<file path="src/rtl/fetch_queue.sv">
// Instruction fetch stage: owns the fetch PC, issues in-order word reads and buffers
// returned words in a small FIFO presented to decode with a pre-decoded imm_src.
module fetch_queue #(
    parameter logic [31:0] RESET_PC = 32'h0000_0000,
    parameter int unsigned DEPTH    = 2
) (
    input  logic        clk,
    input  logic        reset,
    output logic        imem_req_valid,
    output logic [31:0] imem_req_addr,
    input  logic        imem_req_ready,
    input  logic        imem_rsp_valid,
    input  logic [31:0] imem_rsp_data,
    input  logic        redirect_valid,
    input  logic [31:0] redirect_pc,
    output logic        instr_valid,
    input  logic        instr_ready,
    output logic [31:0] instr,
    output logic [31:0] instr_pc,
    output logic [1:0]  imm_src
);

    localparam int unsigned AW = $clog2(DEPTH);
    localparam int unsigned CW = AW + 1;
    localparam logic [CW-1:0] DEPTH_C = CW'(DEPTH);
    localparam logic [CW:0]   DEPTH_W = (CW + 1)'(DEPTH);

    logic [31:0]   fetch_pc_q, fetch_pc_d;
    logic [AW-1:0] rd_ptr_q, rd_ptr_d, wr_ptr_q, wr_ptr_d;
    logic [AW-1:0] tag_rd_q, tag_rd_d, tag_wr_q, tag_wr_d;
    logic [CW-1:0] count_q, count_d;
    logic [CW-1:0] outstanding_q, outstanding_d;
    logic [CW-1:0] drop_q, drop_d;

    logic [31:0] data_q [DEPTH];
    logic [31:0] pc_q   [DEPTH];
    // PC of each in-flight request, consumed in order as responses return
    logic [31:0] tag_q  [DEPTH];

    logic req_hs, push, pop;

    // Credit rule: buffered words plus in-flight requests never exceed the FIFO depth
    always_comb begin
        imem_req_valid = !reset && !redirect_valid &&
                         (({1'b0, count_q} + {1'b0, outstanding_q}) < DEPTH_W);
        imem_req_addr  = fetch_pc_q;
        req_hs         = imem_req_valid && imem_req_ready;
        push           = imem_rsp_valid && (drop_q == '0) && !redirect_valid;
        pop            = instr_valid && instr_ready && !redirect_valid;
    end

    always_comb begin
        fetch_pc_d    = fetch_pc_q;
        rd_ptr_d      = rd_ptr_q;
        wr_ptr_d      = wr_ptr_q;
        tag_rd_d      = tag_rd_q;
        tag_wr_d      = tag_wr_q;
        count_d       = count_q;
        drop_d        = drop_q;
        outstanding_d = outstanding_q + CW'(req_hs) - CW'(imem_rsp_valid);

        if (req_hs) begin
            fetch_pc_d = fetch_pc_q + 32'd4;
            tag_wr_d   = tag_wr_q + 1'b1;
        end
        if (imem_rsp_valid) begin
            tag_rd_d = tag_rd_q + 1'b1;
        end

        if (redirect_valid) begin
            fetch_pc_d = redirect_pc & 32'hFFFF_FFFC;
            count_d    = '0;
            rd_ptr_d   = wr_ptr_q;
            drop_d     = outstanding_q - CW'(imem_rsp_valid);
        end else begin
            if (imem_rsp_valid && (drop_q != '0)) begin
                drop_d = drop_q - 1'b1;
            end
            if (push) begin
                wr_ptr_d = wr_ptr_q + 1'b1;
            end
            if (pop) begin
                rd_ptr_d = rd_ptr_q + 1'b1;
            end
            count_d = count_q + CW'(push) - CW'(pop);
        end
    end

    always_ff @(posedge clk) begin
        if (reset) begin
            fetch_pc_q    <= RESET_PC;
            rd_ptr_q      <= '0;
            wr_ptr_q      <= '0;
            tag_rd_q      <= '0;
            tag_wr_q      <= '0;
            count_q       <= '0;
            outstanding_q <= '0;
            drop_q        <= '0;
        end else begin
            fetch_pc_q    <= fetch_pc_d;
            rd_ptr_q      <= rd_ptr_d;
            wr_ptr_q      <= wr_ptr_d;
            tag_rd_q      <= tag_rd_d;
            tag_wr_q      <= tag_wr_d;
            count_q       <= count_d;
            outstanding_q <= outstanding_d;
            drop_q        <= drop_d;
            assert (!(push && !pop && (count_q == DEPTH_C)));
        end
    end

    always_ff @(posedge clk) begin
        if (!reset && req_hs) begin
            tag_q[tag_wr_q] <= fetch_pc_q;
        end
        if (!reset && push) begin
            data_q[wr_ptr_q] <= imem_rsp_data;
            pc_q[wr_ptr_q]   <= tag_q[tag_rd_q];
        end
    end

    always_comb begin
        instr_valid = (count_q != '0);
        instr       = instr_valid ? data_q[rd_ptr_q] : 32'h0;
        instr_pc    = instr_valid ? pc_q[rd_ptr_q] : 32'h0;
        unique case (instr[6:0])
            7'b0100011: imm_src = 2'd1;
            7'b1100011: imm_src = 2'd2;
            7'b1101111: imm_src = 2'd3;
            default:    imm_src = 2'd0;
        endcase
    end

endmodule
</file>
<file path="config.mk">
export PLATFORM = ihp-sg13g2
export DESIGN_NAME = fetch_queue
export DESIGN_NICKNAME = d
export VERILOG_FILES = /design/src/rtl/fetch_queue.sv
export SDC_FILE = /design/constraint.sdc
export NUM_CORES = 1
export LEC_CHECK = 0
export BUFFER_PORTS_ARGS = -buffer_cell sg13g2_buf_1
export CORE_AREA = 24 24 236 239
export DETAILED_ROUTE_END_ITERATION = 10
export DIE_AREA = 0 0 260 263
export GPL_TIMING_DRIVEN = 0
export HOLD_SLACK_MARGIN = 0.08
export PLACE_DENSITY = 0.66
export SETUP_SLACK_MARGIN = 0.3
export SLEW_MARGIN = 40
export SYNTH_ARGS = -nofsm -noshare
export SYNTH_HDL_FRONTEND = slang
export SYNTH_SLANG_ARGS = --single-unit
</file>
<file path="constraint.sdc">
create_clock -name clk -period 2.5 [get_ports clk]
set_input_delay 0.5 -clock clk [delete_from_list [all_inputs] [get_ports clk]]
set_output_delay 0.5 -clock clk [all_outputs]
set_load 0.01 [all_outputs]
</file>
; ---- Word-level counts from Yosys, hierarchy flattened
; Memories as Yosys holds them, arrays and structs flattened. A register that Yosys moved wholly into a read port is not among the register bits.
; Cells that the tools add are included.
; Widths: inputs -> output; s select.
[word_totals]
regBits = 42
elab_cells = 68
ramBits = 192
memories = 3
output_inout_bits = 100
in_bits = 70
[memory_table]
columns = memory, depth, width, rd, rd_clocked_by_memory_dff, write_ports, line
row1 = data_q, 2, 32, 1, 1, 1, 35  ; logic [31:0] data_q [DEPTH];
row2 = pc_q, 2, 32, 1, 1, 1, 36  ; logic [31:0] pc_q [DEPTH];
row3 = tag_q, 2, 32, 1, 1, 1, 38  ; logic [31:0] tag_q [DEPTH];
[op_classes]
reduce_logical = 20
n_lt_le_gt_ge = 1
n_addsub = 12
eq_ne = 3
n_bitwise = 1
mux = 19
[ops]
columns = cell, count
row1 = $mux 32, 4
row2 = $add 32x3->32 const B, 1
row3 = $eq 7x7->1 const B, 2
row4 = $mux 1, 12
row5 = $logic_and 1x1->1, 10
row6 = $reduce_bool 2->1, 5
row7 = $eq 7x6->1 const B, 1
row8 = $pmux 2 s3, 1
row9 = $sub 2x1->2, 3
row10 = $add 1x1->1 const B, 4
row11 = $add 2x1->2, 2
row12 = $mux 2, 2
row13 = $add 2x2->3, 1
row14 = $lt 3x2->1 const B, 1
row15 = $logic_not 1->1, 2
row16 = $logic_not 2->1, 1
row17 = $reduce_and 2->1, 1
row18 = $reduce_or 2->1, 1
row19 = $sub 2x1->2 const B, 1
row20 = $not 1->1, 1

; ---- Logic depth before layout (Yosys ltp)
; Gate-level depths: netlist (run 1).
[logic_depth]
depth_word = 7
mapped_depth = 9
mapped_depth_nobuf = 5

; ---- Worst setup path after synthesis (run 1)
; OpenSTA, ideal clock, no wires.
[synth_timing]
kind = input to register
startpoint = input port redirect_valid
endpoint = register fetch_pc_q[12] (netlist: imem_req_addr[12])
arrival_time_ns = 1.396
setup_slack_ns = 0.984
path_buffers = 3
cell_stages = 8
path_cell_list = buf_16 nor4_2 and3_1 buf_8 buf_16 nand3_1 o21ai_1 and4_1
[synth_via]
elab_chain_len = 5
[synth_rtl]
columns = item, line
row1 = "start, declared", 14  ; input logic redirect_valid,
row2 = $logic_not 1->1, 44  ; imem_req_valid = !reset && !redirect_valid &&
row3 = $logic_and 1x1->1 (2 in a row), 44
row4 = $logic_and 1x1->1, 47  ; req_hs = imem_req_valid && imem_req_ready;
row5 = $reduce_bool 2->1 (no line), -
row6 = "end signal, assigned", 100  ; fetch_pc_q <= fetch_pc_d;
row7 = "end, declared", 28  ; logic [31:0] fetch_pc_q, fetch_pc_d;
; Parallel ways exist; a longest one is shown, timed or not.
; A chain may end at the register's enable or synchronous reset.

; ---- Worst setup path in the final report (run 1)
[layout_timing]
startpoint = register count_q[0]
endpoint = output port instr_pc[20]
[layout_via]
elab_chain_len = 2
[layout_rtl]
columns = item, line
row1 = "start, declared", 31  ; logic [CW-1:0] count_q, count_d;
row2 = "start signal, assigned", 105  ; count_q <= count_d;
row3 = $reduce_bool 2->1, 123  ; instr_valid = (count_q != '0);
row4 = $mux 32, 125  ; instr_pc = instr_valid ? pc_q[rd_ptr_q] : 32'h0;
row5 = "end, declared", 19  ; output logic [31:0] instr_pc,
; Every way passes these cells.

==> reports/results.ini, run 1 <==
[synthesis]
syn_inst=1079
synth-xor-area-share_pct=1.31
synth_seq_area_share_pct=55.4
synthTopCellsByArea=dfrbpq_1, mux2_1, a21oi_1
syn-cell-area_sq_um=20000
yosys_warnings=1
avgSynthCellArea_sq_um=18.5
synth_cell_types=32
muxShareOfSynthArea_pct=11.3
yosysTopAreaCellShare_pct=55.4
synth_compound_area_share_pct=10.7
yosys.area_share.simple_pct=15.7
synth_comb_area_leader=simple AND/OR/NAND/NOR gates
synth_top_cell_by_area=dfrbpq_1
ys_seq_elements=226

[placed_design]
place_ws_ns=0.310
dp.cells=1538
post_dp_cell_area_sq_um=23300
portBuffers=160
place_congestion=0.543
hpwl_microns=33800

[floorplan]
chipHeight_microns=263
rows=56
n_tap_cell=0
die_w_microns=260
core_sq_um=44800
start_util_pct=44.6
die_area_sq_um=68400
ios=170

[drt]
finalWirelength_microns=43000
first_pass_iters=4
ant_nets=0
via_count=8655
metal2Wirelength_microns=22200
drc=0
routed_via_density=5.48
wl_metal4_microns=961
drtIter0Drc=431
wl_per_cell_microns=27.2
dr_wl_metal3_microns=19900

[worst_setup_path]
crit_fanout=8
crit_required_ns=2.00
worstSetupPathType=flip-flop to output port
startpoint_type=flip-flop
end_kind=output port
crit_arrival_ns=1.55

[finish]
fin_area_sq_um=25100
post-route-util_pct=56.1
area_delta_synth_final_pct=25.7
n_fill_cell=2432
layout_common_cells=buf_1, dfrbpq_1, tiehi, a21oi_1, mux2_1
nets=1648
finalNonFillerCells=1580
drive_gt1_share_pct=7.34
mostFrequentLayoutCell=buf_1
insertedDiodeCount=0

[timing]
max_freq_mhz=489
fanout_violations=0
rsz0062_at_grt=yes
period_share_pct=81.8
period_minus_slack_ns=2.05
holdWs_ns=0.279
hold_viol=0
relSlewSlack_pct=88.5
tns_ns=0
setup_violations=0
tightest_slew_ns=0.290
final.setup_skew_ns=0.00654
drv_slew=0
layout_setup_ws_ns=0.454

[clock_tree]
htree_levels=3
clock_latency_ns=0.29
cts_sinks=226
holdBufCountCts=0
cts_buffers=38
clockBufferDepth=3
clockRootBuffer=buf_8
postCtsSetupBuffers=0
clkTransAtPathRegs_ns=0.03
cts_tree=done

[pwr]
p_per_area_nw_per_um2=412
p_total_mw=10.4
p_leak_nw=1370
ir_drop_mv=7.39

[global_route]
grt_pass1_vias=9303
antenna_found_initial=0
grt_max_degree=9
gr-total-overflow=0
grt_usage_pct=8.23
grt_pass1_wl_microns=65200

[flow_run]
drv_cap=0

[hold_path]
hp-class=flip-flop to flip-flop

[status]
status=completed

==> layout make-up <==
type	count	area, sq um	share of cell area, %
sequential	226	11100	44.1
multi-input combinational	739	7810	31.1
timing repair buffer	231	1750	6.95
clock buffer	42	1710	6.80
tie	230	1670	6.65
buffer	99	1050	4.16
inverter	13	70.8	0.282
==> worst paths after layout <==
| check | from | to | slack, ns | cells past startpoint |
|---|---|---|---|---|
| worst max-delay path | count_q[0] | instr_pc[20] | 0.45 | 9 |
| worst min-delay path | pc_q[1][18] | pc_q[1][18] | 0.28 | 2 |
| worst min register to register | pc_q[1][18] | pc_q[1][18] | 0.28 | 2 |
| worst max register to register | drop_q[0] | data_q[0][6] | 0.73 | 9 |
==> critical path, cell delays in order (launching register included) <==
cell and delay (ns):
dfrbpq_1 0.16, buf_1 0.11, nor2_1 0.09, buf_4 0.14
buf_1 0.12, buf_4 0.14, buf_1 0.13, buf_4 0.15
a21oi_1 0.08, buf_1 0.12
==> where the power goes <==
group | switching, mW | internal [mW] | total, mW
clock network | 1.09 | 2.18 | 3.27
logic | 0.509 | 0.526 | 1.04
registers | 0.230 | 5.82 | 6.05
==> kinds of logic (layout without fill, tap and decap cells) <==
| kind of cell | after synthesis | after routing |
|---|---|---|
| other cells | 2 | 230 |
| buf+inv | 112 | 385 |
| simple gates | 367 | 367 |
| xor+xnor | 18 | 18 |
| compound gates | 230 | 230 |
| flops | 226 | 226 |
| mux | 124 | 124 |
==> flip-flops by register name, indices dropped and copies added (netlist names), named ones only <==
| name | cells |
|---|---|
| tag_q | 60 |
| outstanding_q | 2 |
| rd_ptr_q | 1 |
| pc_q | 60 |
| tag_wr_q | 1 |
| count_q | 2 |
| data_q | 64 |
| tag_rd_q | 1 |
| imem_req_addr | 30 |
| wr_ptr_q | 1 |
| drop_q | 2 |
==> cells in the mapped netlist <==
library cell,count
and3_1,7
tiehi,1
nand3_1,13
buf_4,12
nor2b_1,43
xor2_1,8
xnor2_1,10
nand4_1,12
buf_1,48
buf_2,31
tielo,1
inv_1,13
buf_8,6
nand2b_1,65
or4_1,2
nor2_1,60
nor4_2,2
and2_1,14
mux2_1,124
or2_1,5
buf_16,2
nor4_1,5
nor3_1,9
a22oi_1,14
and4_1,7
a21oi_1,146
nand3b_1,3
a221oi_1,4
dfrbpq_1,226
nand2_1,120
a21o_1,2
o21ai_1,64
==> repair_timing <==
item | CTS | global route
resized for setup | 10 | 19
cloned | 0 | 0
endpoints found under the setup margin | 45 | 45
==> per-layer routing <==
layer   part of all wire [%]  track usage [%]
Metal5                     0                0
Metal4                   2.2           0.0634
Metal3                    46             14.0
Metal2                    52             19.4
No activity file was read; power rests on OpenSTA's default activity.
==> run 2, diff against run 1 <==
- ABC_AREA: default -> 1
- CORE_AREA: 24 24 236 239 -> 24 24 233 236
- DIE_AREA: 0 0 260 263 -> 0 0 257 260
- PLACE_DENSITY: 0.66 -> 0.69
- clock period: 2.5 -> 1.75 ns (I/O delays scaled with it)
==> reports/results.ini, run 2 <==
[finish]
mostFrequentLayoutCell=tiehi
reg.largest.list=data_q: 64 flops, pc_q: 60 flops, tag_q: 60 flops
multiInputGateArea_sq_um=7140  ; -8.5%
post-route-util_pct=65.5  ; +9.5 points
nets=1859  ; +13%
insertedDiodeCount=0  ; unchanged
layout_common_cells=tiehi, dfrbpq_1, buf_1, o21ai_1, inv_1
area_delta_synth_final_pct=47.2
seqCellArea_sq_um=11100  ; about the same
largest_reg_flops=64  ; unchanged
drive_gt1_share_pct=20.3  ; +13 points
n_fill_cell=2025  ; -17%
top_register=data_q

[global_route]
grt_pass1_vias=9933  ; +6.8%
grt_usage_pct=9.10  ; +0.87 points
gr-total-overflow=0  ; unchanged
grt_pass1_wl_microns=70300  ; +7.9%
grt_max_degree=9  ; unchanged
antenna_found_initial=0  ; unchanged

[worst_setup_path]
startpoint_type=flip-flop
path_common_cell=buf_2
crit_arrival_ns=2.76  ; +1.21 ns
r2r_start=imem_req_addr[4]
r2r_slack_ns=-0.86  ; -1.59 ns
r2r_end=imem_req_addr[9]
critical-path-slowest-cell=dfrbpq_2
worstSetupPathType=flip-flop to flip-flop
reg2reg_depth=30  ; +21
max_stage_delay_ns=0.18  ; +0.02 ns
crit_required_ns=1.90  ; -0.10 ns
end_kind=flip-flop
crit_fanout=3  ; -5

[hold_path]
hold_end=data_q[1][5]
hp-class=input port to flip-flop
hold_path_startpoint=imem_rsp_data[5]
hold_depth=3  ; +1

[synthesis]
yosysMostFrequentCell=dfrbpq_1
synth_cell_types=24  ; -25%
yosysTopAreaCellShare_pct=57.3  ; +1.9 points
avgSynthCellArea_sq_um=16.6  ; -10%
syn-cell-area_sq_um=19300  ; -3.3%
synth-xor-area-share_pct=0.676  ; -0.63 points
synth_comb_area_leader=compound AO/OA/AOI/OAI gates
yosys_warnings=1  ; unchanged
syn_inst=1164  ; +7.9%
synth_compound_area_share_pct=16.3  ; +5.6 points
synth_top_cell_by_area=dfrbpq_1
synthTopCellsByArea=dfrbpq_1, o21ai_1, a21oi_1
yosys-top-cells-count=dfrbpq_1, nand2_1, inv_1
muxShareOfSynthArea_pct=5.63  ; -5.6 points
ys.flop_type=dfrbpq_1
ys_seq_elements=226  ; unchanged
synth_seq_area_share_pct=57.3  ; +1.9 points
yosys.area_share.simple_pct=12.7  ; -3.0 points

[floorplan]
chipHeight_microns=260  ; -1.1%
n_tap_cell=0  ; unchanged
ios=170  ; unchanged
die_w_microns=257  ; -1.2%
die_area_sq_um=66800  ; -2.3%
core_sq_um=43400  ; -3.1%
start_util_pct=44.5  ; -0.10 points
rows=55  ; -1.8%

[timing]
rsz0062_at_grt=yes
period_minus_slack_ns=2.61
hold_viol=0  ; unchanged
setup_violations=39  ; +39
fanout_violations=0  ; unchanged
relSlewSlack_pct=88.0  ; -0.45 points
period_share_pct=149
drv_slew=0  ; unchanged
layout_setup_ws_ns=-0.856  ; -1.31 ns
max_freq_mhz=384
final.setup_skew_ns=0.00589  ; -0.000652 ns
tightest_slew_ns=0.301  ; +0.0113 ns

[clock_tree]
clockRootBuffer=buf_8
clkTransAtPathRegs_ns=0.03  ; about the same
clock_latency_ns=0.29  ; about the same
htree_levels=3  ; unchanged
cts_tree=done
cts_buffers=38  ; unchanged
clockBufferDepth=3  ; unchanged
cts_sinks=226  ; unchanged

[drt]
routed_via_density=5.56  ; +1.5%
wl_metal4_microns=2410  ; +150%
wl_per_cell_microns=27.0  ; -0.76%
dr_wl_metal3_microns=20200  ; +1.3%
drtIter0Drc=632  ; +47%
first_pass_iters=4  ; unchanged
ant_nets=0  ; unchanged
via_count=9956  ; +15%
drc=0  ; unchanged
finalWirelength_microns=48400  ; +12%
metal2Wirelength_microns=25900  ; +17%

[placed_design]
hpwl_microns=34300  ; +1.5%
place_ws_ns=-0.972  ; -1.28 ns
place_congestion=0.578  ; +6.3%
portBuffers=160  ; unchanged

[pwr]
ir_drop_mv=16.1  ; +120%
p_per_area_nw_per_um2=550  ; +33%
p_leak_nw=1200  ; -13%

[flow_run]
drv_cap=0  ; unchanged

[status]
violations=setup timing
status=complete, but fails checks

## run 2: logic make-up after synthesis
kind of cell | Yosys count
xor+xnor | 9
other cells | 2
mux | 60
simple gates | 316
buf+inv | 230
flops | 226
compound gates | 321
## run 2: area by class of cell
type,instances,area share (%)
tie,230,5.87
sequential,226,39.0
timing repair buffer,357,16.8
clock buffer,42,6.01
inverter,145,2.92
buffer,85,4.35
multi-input combinational,706,25.1
## run 2: critical path, delay by kind of cell (launching register included)
kind / cells / cell delay [ns]
buffers and inverters: 24 / 1.69
AOI/OAI and AO/OA: 2 / 0.18
DFF: 1 / 0.18
and+or+nand+nor: 4 / 0.43
## run 2: metrics by stage
step / std cells / setup TNS, ns / hold WS, ns / instance area [sq um] / total power [mW]
after CTS: 1761 / -8.13 / 0.227 / 27200 / 15.5
after detailed placement: 1626 / -70.42 / 0.281 / 22700 / 10.6
after global routing: 1791 / -20.00 / 0.232 / 28400 / 16.2
after floorplan: 1392 / -2.90 / 0.266 / 21000 / 10.1
final: 1791 / -13.27 / 0.252 / 28400 / 15.7
after global placement: 1552 / -27.35 / 0.277 / 22200 / 10.5
## run 2: worst max-delay path by stage
stage,from,to,slack (ns),depth (start not counted)
5_1_grt,imem_req_addr[4],imem_req_addr[9],-1.0,30
4_1_cts,imem_req_addr[2],imem_req_addr[31],-0.58,17
6_report,imem_req_addr[4],imem_req_addr[9],-0.86,30
3_5_place_dp,imem_req_addr[4],imem_req_addr[31],-0.97,15
3_3_place_gp,imem_req_addr[4],imem_req_addr[31],-0.90,15
2_1_floorplan,imem_req_addr[4],imem_req_addr[31],-0.47,15
## run 2: power breakdown
group / switching, mW / internal [mW] / total, mW
logic: 0.955 / 0.921 / 1.88
registers: 0.399 / 8.70 / 9.10
clock network: 1.56 / 3.11 / 4.67
total: 2.91 / 12.7 / 15.7
## run 2: routing by layer
layer | share of wire, % | vias to the layer above | global-route usage [%]
Metal1 | - | 5101 | -
Metal5 | 0 | - | 0
Metal3 | 42 | 296 | 13.8
Metal4 | 5.0 | 0 | 0.487
Metal2 | 53 | 4559 | 23.0
## run 2: what timing repair did
action                     CTS  global route
setup endpoints to repair  271           224
pin swaps                   66            46
setup buffers               93            30
hold buffers                 0             0
gates resized for setup    301           143
==> run 3, diff against run 2 <==
- PLACE_DENSITY: 0.69 -> 0.66
- clock period: 1.75 -> 2.8 ns (I/O delays scaled with it)
==> reports/results.ini, run 3 (synthesis gave the netlist of run 2 again) <==
[status]
status=completed

[global_route]
antenna_found_initial=0  ; unchanged
grt_max_degree=9  ; unchanged
grt_pass1_vias=9310  ; -6.3%
grt_usage_pct=8.43  ; -0.67 points
gr-total-overflow=0  ; unchanged
grt_pass1_wl_microns=65100  ; -7.5%

[timing]
tns_ns=0  ; +13.27 ns
period_share_pct=86.1  ; -63 points
rsz0062_at_grt=yes
tightest_slew_ns=0.297  ; -0.00349 ns
relSlewSlack_pct=88.1  ; +0.14 points
fanout_violations=0  ; unchanged
drv_slew=0  ; unchanged
setup_violations=0  ; -100%
hold_viol=0  ; unchanged
final.setup_skew_ns=0.00749  ; +0.00159 ns
max_freq_mhz=415  ; +8.1%
period_minus_slack_ns=2.41  ; -0.194 ns

[floorplan]
rows=55  ; unchanged
start_util_pct=44.5  ; unchanged
ios=170  ; unchanged
die_area_sq_um=66800  ; unchanged
die_w_microns=257  ; unchanged
chipHeight_microns=260  ; unchanged
n_tap_cell=0  ; unchanged
core_sq_um=43400  ; unchanged

[finish]
nets=1765  ; -5.1%
area_delta_synth_final_pct=27.6
top_register=data_q
fin_area_sq_um=24600  ; -13%
mostFrequentLayoutCell=buf_1
n_fill_cell=2377  ; +17%
seqCellArea_sq_um=11100  ; about the same
insertedDiodeCount=0  ; unchanged
largest_reg_flops=64  ; unchanged
reg.largest.list=data_q: 64 flops, pc_q: 60 flops, tag_q: 60 flops
drive_gt1_share_pct=3.71  ; -17 points
post-route-util_pct=56.8  ; -8.7 points
layout_common_cells=buf_1, tiehi, dfrbpq_1, inv_1, nand2_1
multiInputGateArea_sq_um=6840  ; -4.3%

[clock_tree]
htree_levels=3  ; unchanged
clockRootBuffer=buf_8
clockBufferDepth=3  ; unchanged
cts_buffers=38  ; unchanged
clock_latency_ns=0.29  ; about the same
clkTransAtPathRegs_ns=0.03  ; about the same
holdBufCountCts=0  ; unchanged
cts_tree=done
cts_sinks=226  ; unchanged

[worst_setup_path]
crit_fanout=5  ; +2
startpoint_type=flip-flop
crit_required_ns=2.96  ; +1.06 ns
end_kind=flip-flop
crit_arrival_ns=2.57  ; -0.19 ns
worstSetupPathType=flip-flop to flip-flop

[drt]
finalWirelength_microns=43500  ; -10%
drtIter0Drc=524  ; -17%
dr_wl_metal3_microns=19500  ; -3.4%
first_pass_iters=5  ; +1
wl_per_cell_microns=25.6  ; -5.3%
routed_via_density=5.40  ; -2.9%
metal2Wirelength_microns=22700  ; -12%
ant_nets=0  ; unchanged
wl_metal4_microns=1330  ; -45%
via_count=9164  ; -8.0%
drc=0  ; unchanged

[hold_path]
hp-class=flip-flop to flip-flop

[flow_run]
drv_cap=0  ; unchanged

[pwr]
p_per_area_nw_per_um2=387  ; -30%
sw_frac_of_total_pct=18.3  ; -0.35 points
pwr-share-comb_pct=9.7  ; -2.3 points
internal_power_mw=7.79  ; -39%
ir_drop_mv=8.56  ; -47%
switchingPower_mw=1.74  ; -40%
clkPwrFrac_pct=30.8  ; +1.0 points
pwr-share-seq_pct=59.5  ; +1.3 points
p_leak_nw=1300  ; +8.9%

[placed_design]
hpwl_microns=34800  ; +1.4%
place_congestion=0.570  ; -1.4%
portBuffers=160  ; unchanged
post_dp_cell_area_sq_um=22700  ; -0.28%

[run 3: through the flow]
stage	total power, mW	hold slack (ns)	setup slack, ns	std cells
6_report	9.53	0.284	0.389	1697
3_5_place_dp	6.63	0.281	0.0119	1626
2_1_floorplan	6.31	0.266	0.544	1392
3_3_place_gp	6.55	0.277	0.0907	1552
5_1_grt	9.87	0.294	0.194	1697
4_1_cts	9.56	0.289	0.295	1672
[run 3: routing by layer]
metal / track usage, % / part of all wire (%) / up-vias
Metal4: 0.0192 / 3.1 / 0
Metal2: 20.8 / 52 / 4087
Metal3: 13.6 / 45 / 170
Metal1: - / - / 4907
Metal5: 0 / 0 / -
[run 3: area by class of cell]
class                      instances  share of cell area (%)
buffer                            85                    2.56
clock buffer                      42                    6.93
inverter                         145                    3.21
multi-input combinational        706                    27.7
sequential                       226                    44.9
tie                              230                    6.77
timing repair buffer             263                    7.84
[run 3: worst max-delay path: stages (launching register included)]
cell      delay [ns]
dfrbpq_2        0.20
nand3_1         0.09
buf_4           0.10
nor3_2          0.10
nand4_1         0.10
buf_2           0.12
nor3_2          0.12
nand4_1         0.18
nor3_2          0.19
nand4_1         0.17
nor3_2          0.17
nand4_1         0.13
buf_4           0.11
nor3_2          0.16
buf_1           0.12
nand2_2         0.06
nand2_2         0.03
nand3_1         0.07
a21oi_1         0.08
[run 3: final timing paths]
path / from / end / slack (ns) / cells past startpoint
setup / recovery: imem_req_addr[4] / imem_req_addr[30] / 0.39 / 18
hold / removal: data_q[1][27] / data_q[1][27] / 0.28 / 2
setup reg to reg: imem_req_addr[4] / imem_req_addr[30] / 0.39 / 18
hold reg to reg: data_q[1][27] / data_q[1][27] / 0.28 / 2
[run 3: power by group through the flow]
stage	Clock [mW]	Sequential [mW]	Combinational [mW]
final	2.93	5.67	0.924
after global routing	3.07	5.73	1.07
after CTS	2.96	5.68	0.924
after detailed placement	0	5.71	0.918
after global placement	0	5.69	0.859
after floorplan	0	5.64	0.667
[run 3: repair_timing]
action | in CTS | in global routing
gates resized for setup | 1 | 12
setup buffers | 4 | 25
pin swaps | 2 | 11
gates cloned | 0 | 0
endpoints found under the setup margin | 15 | 26
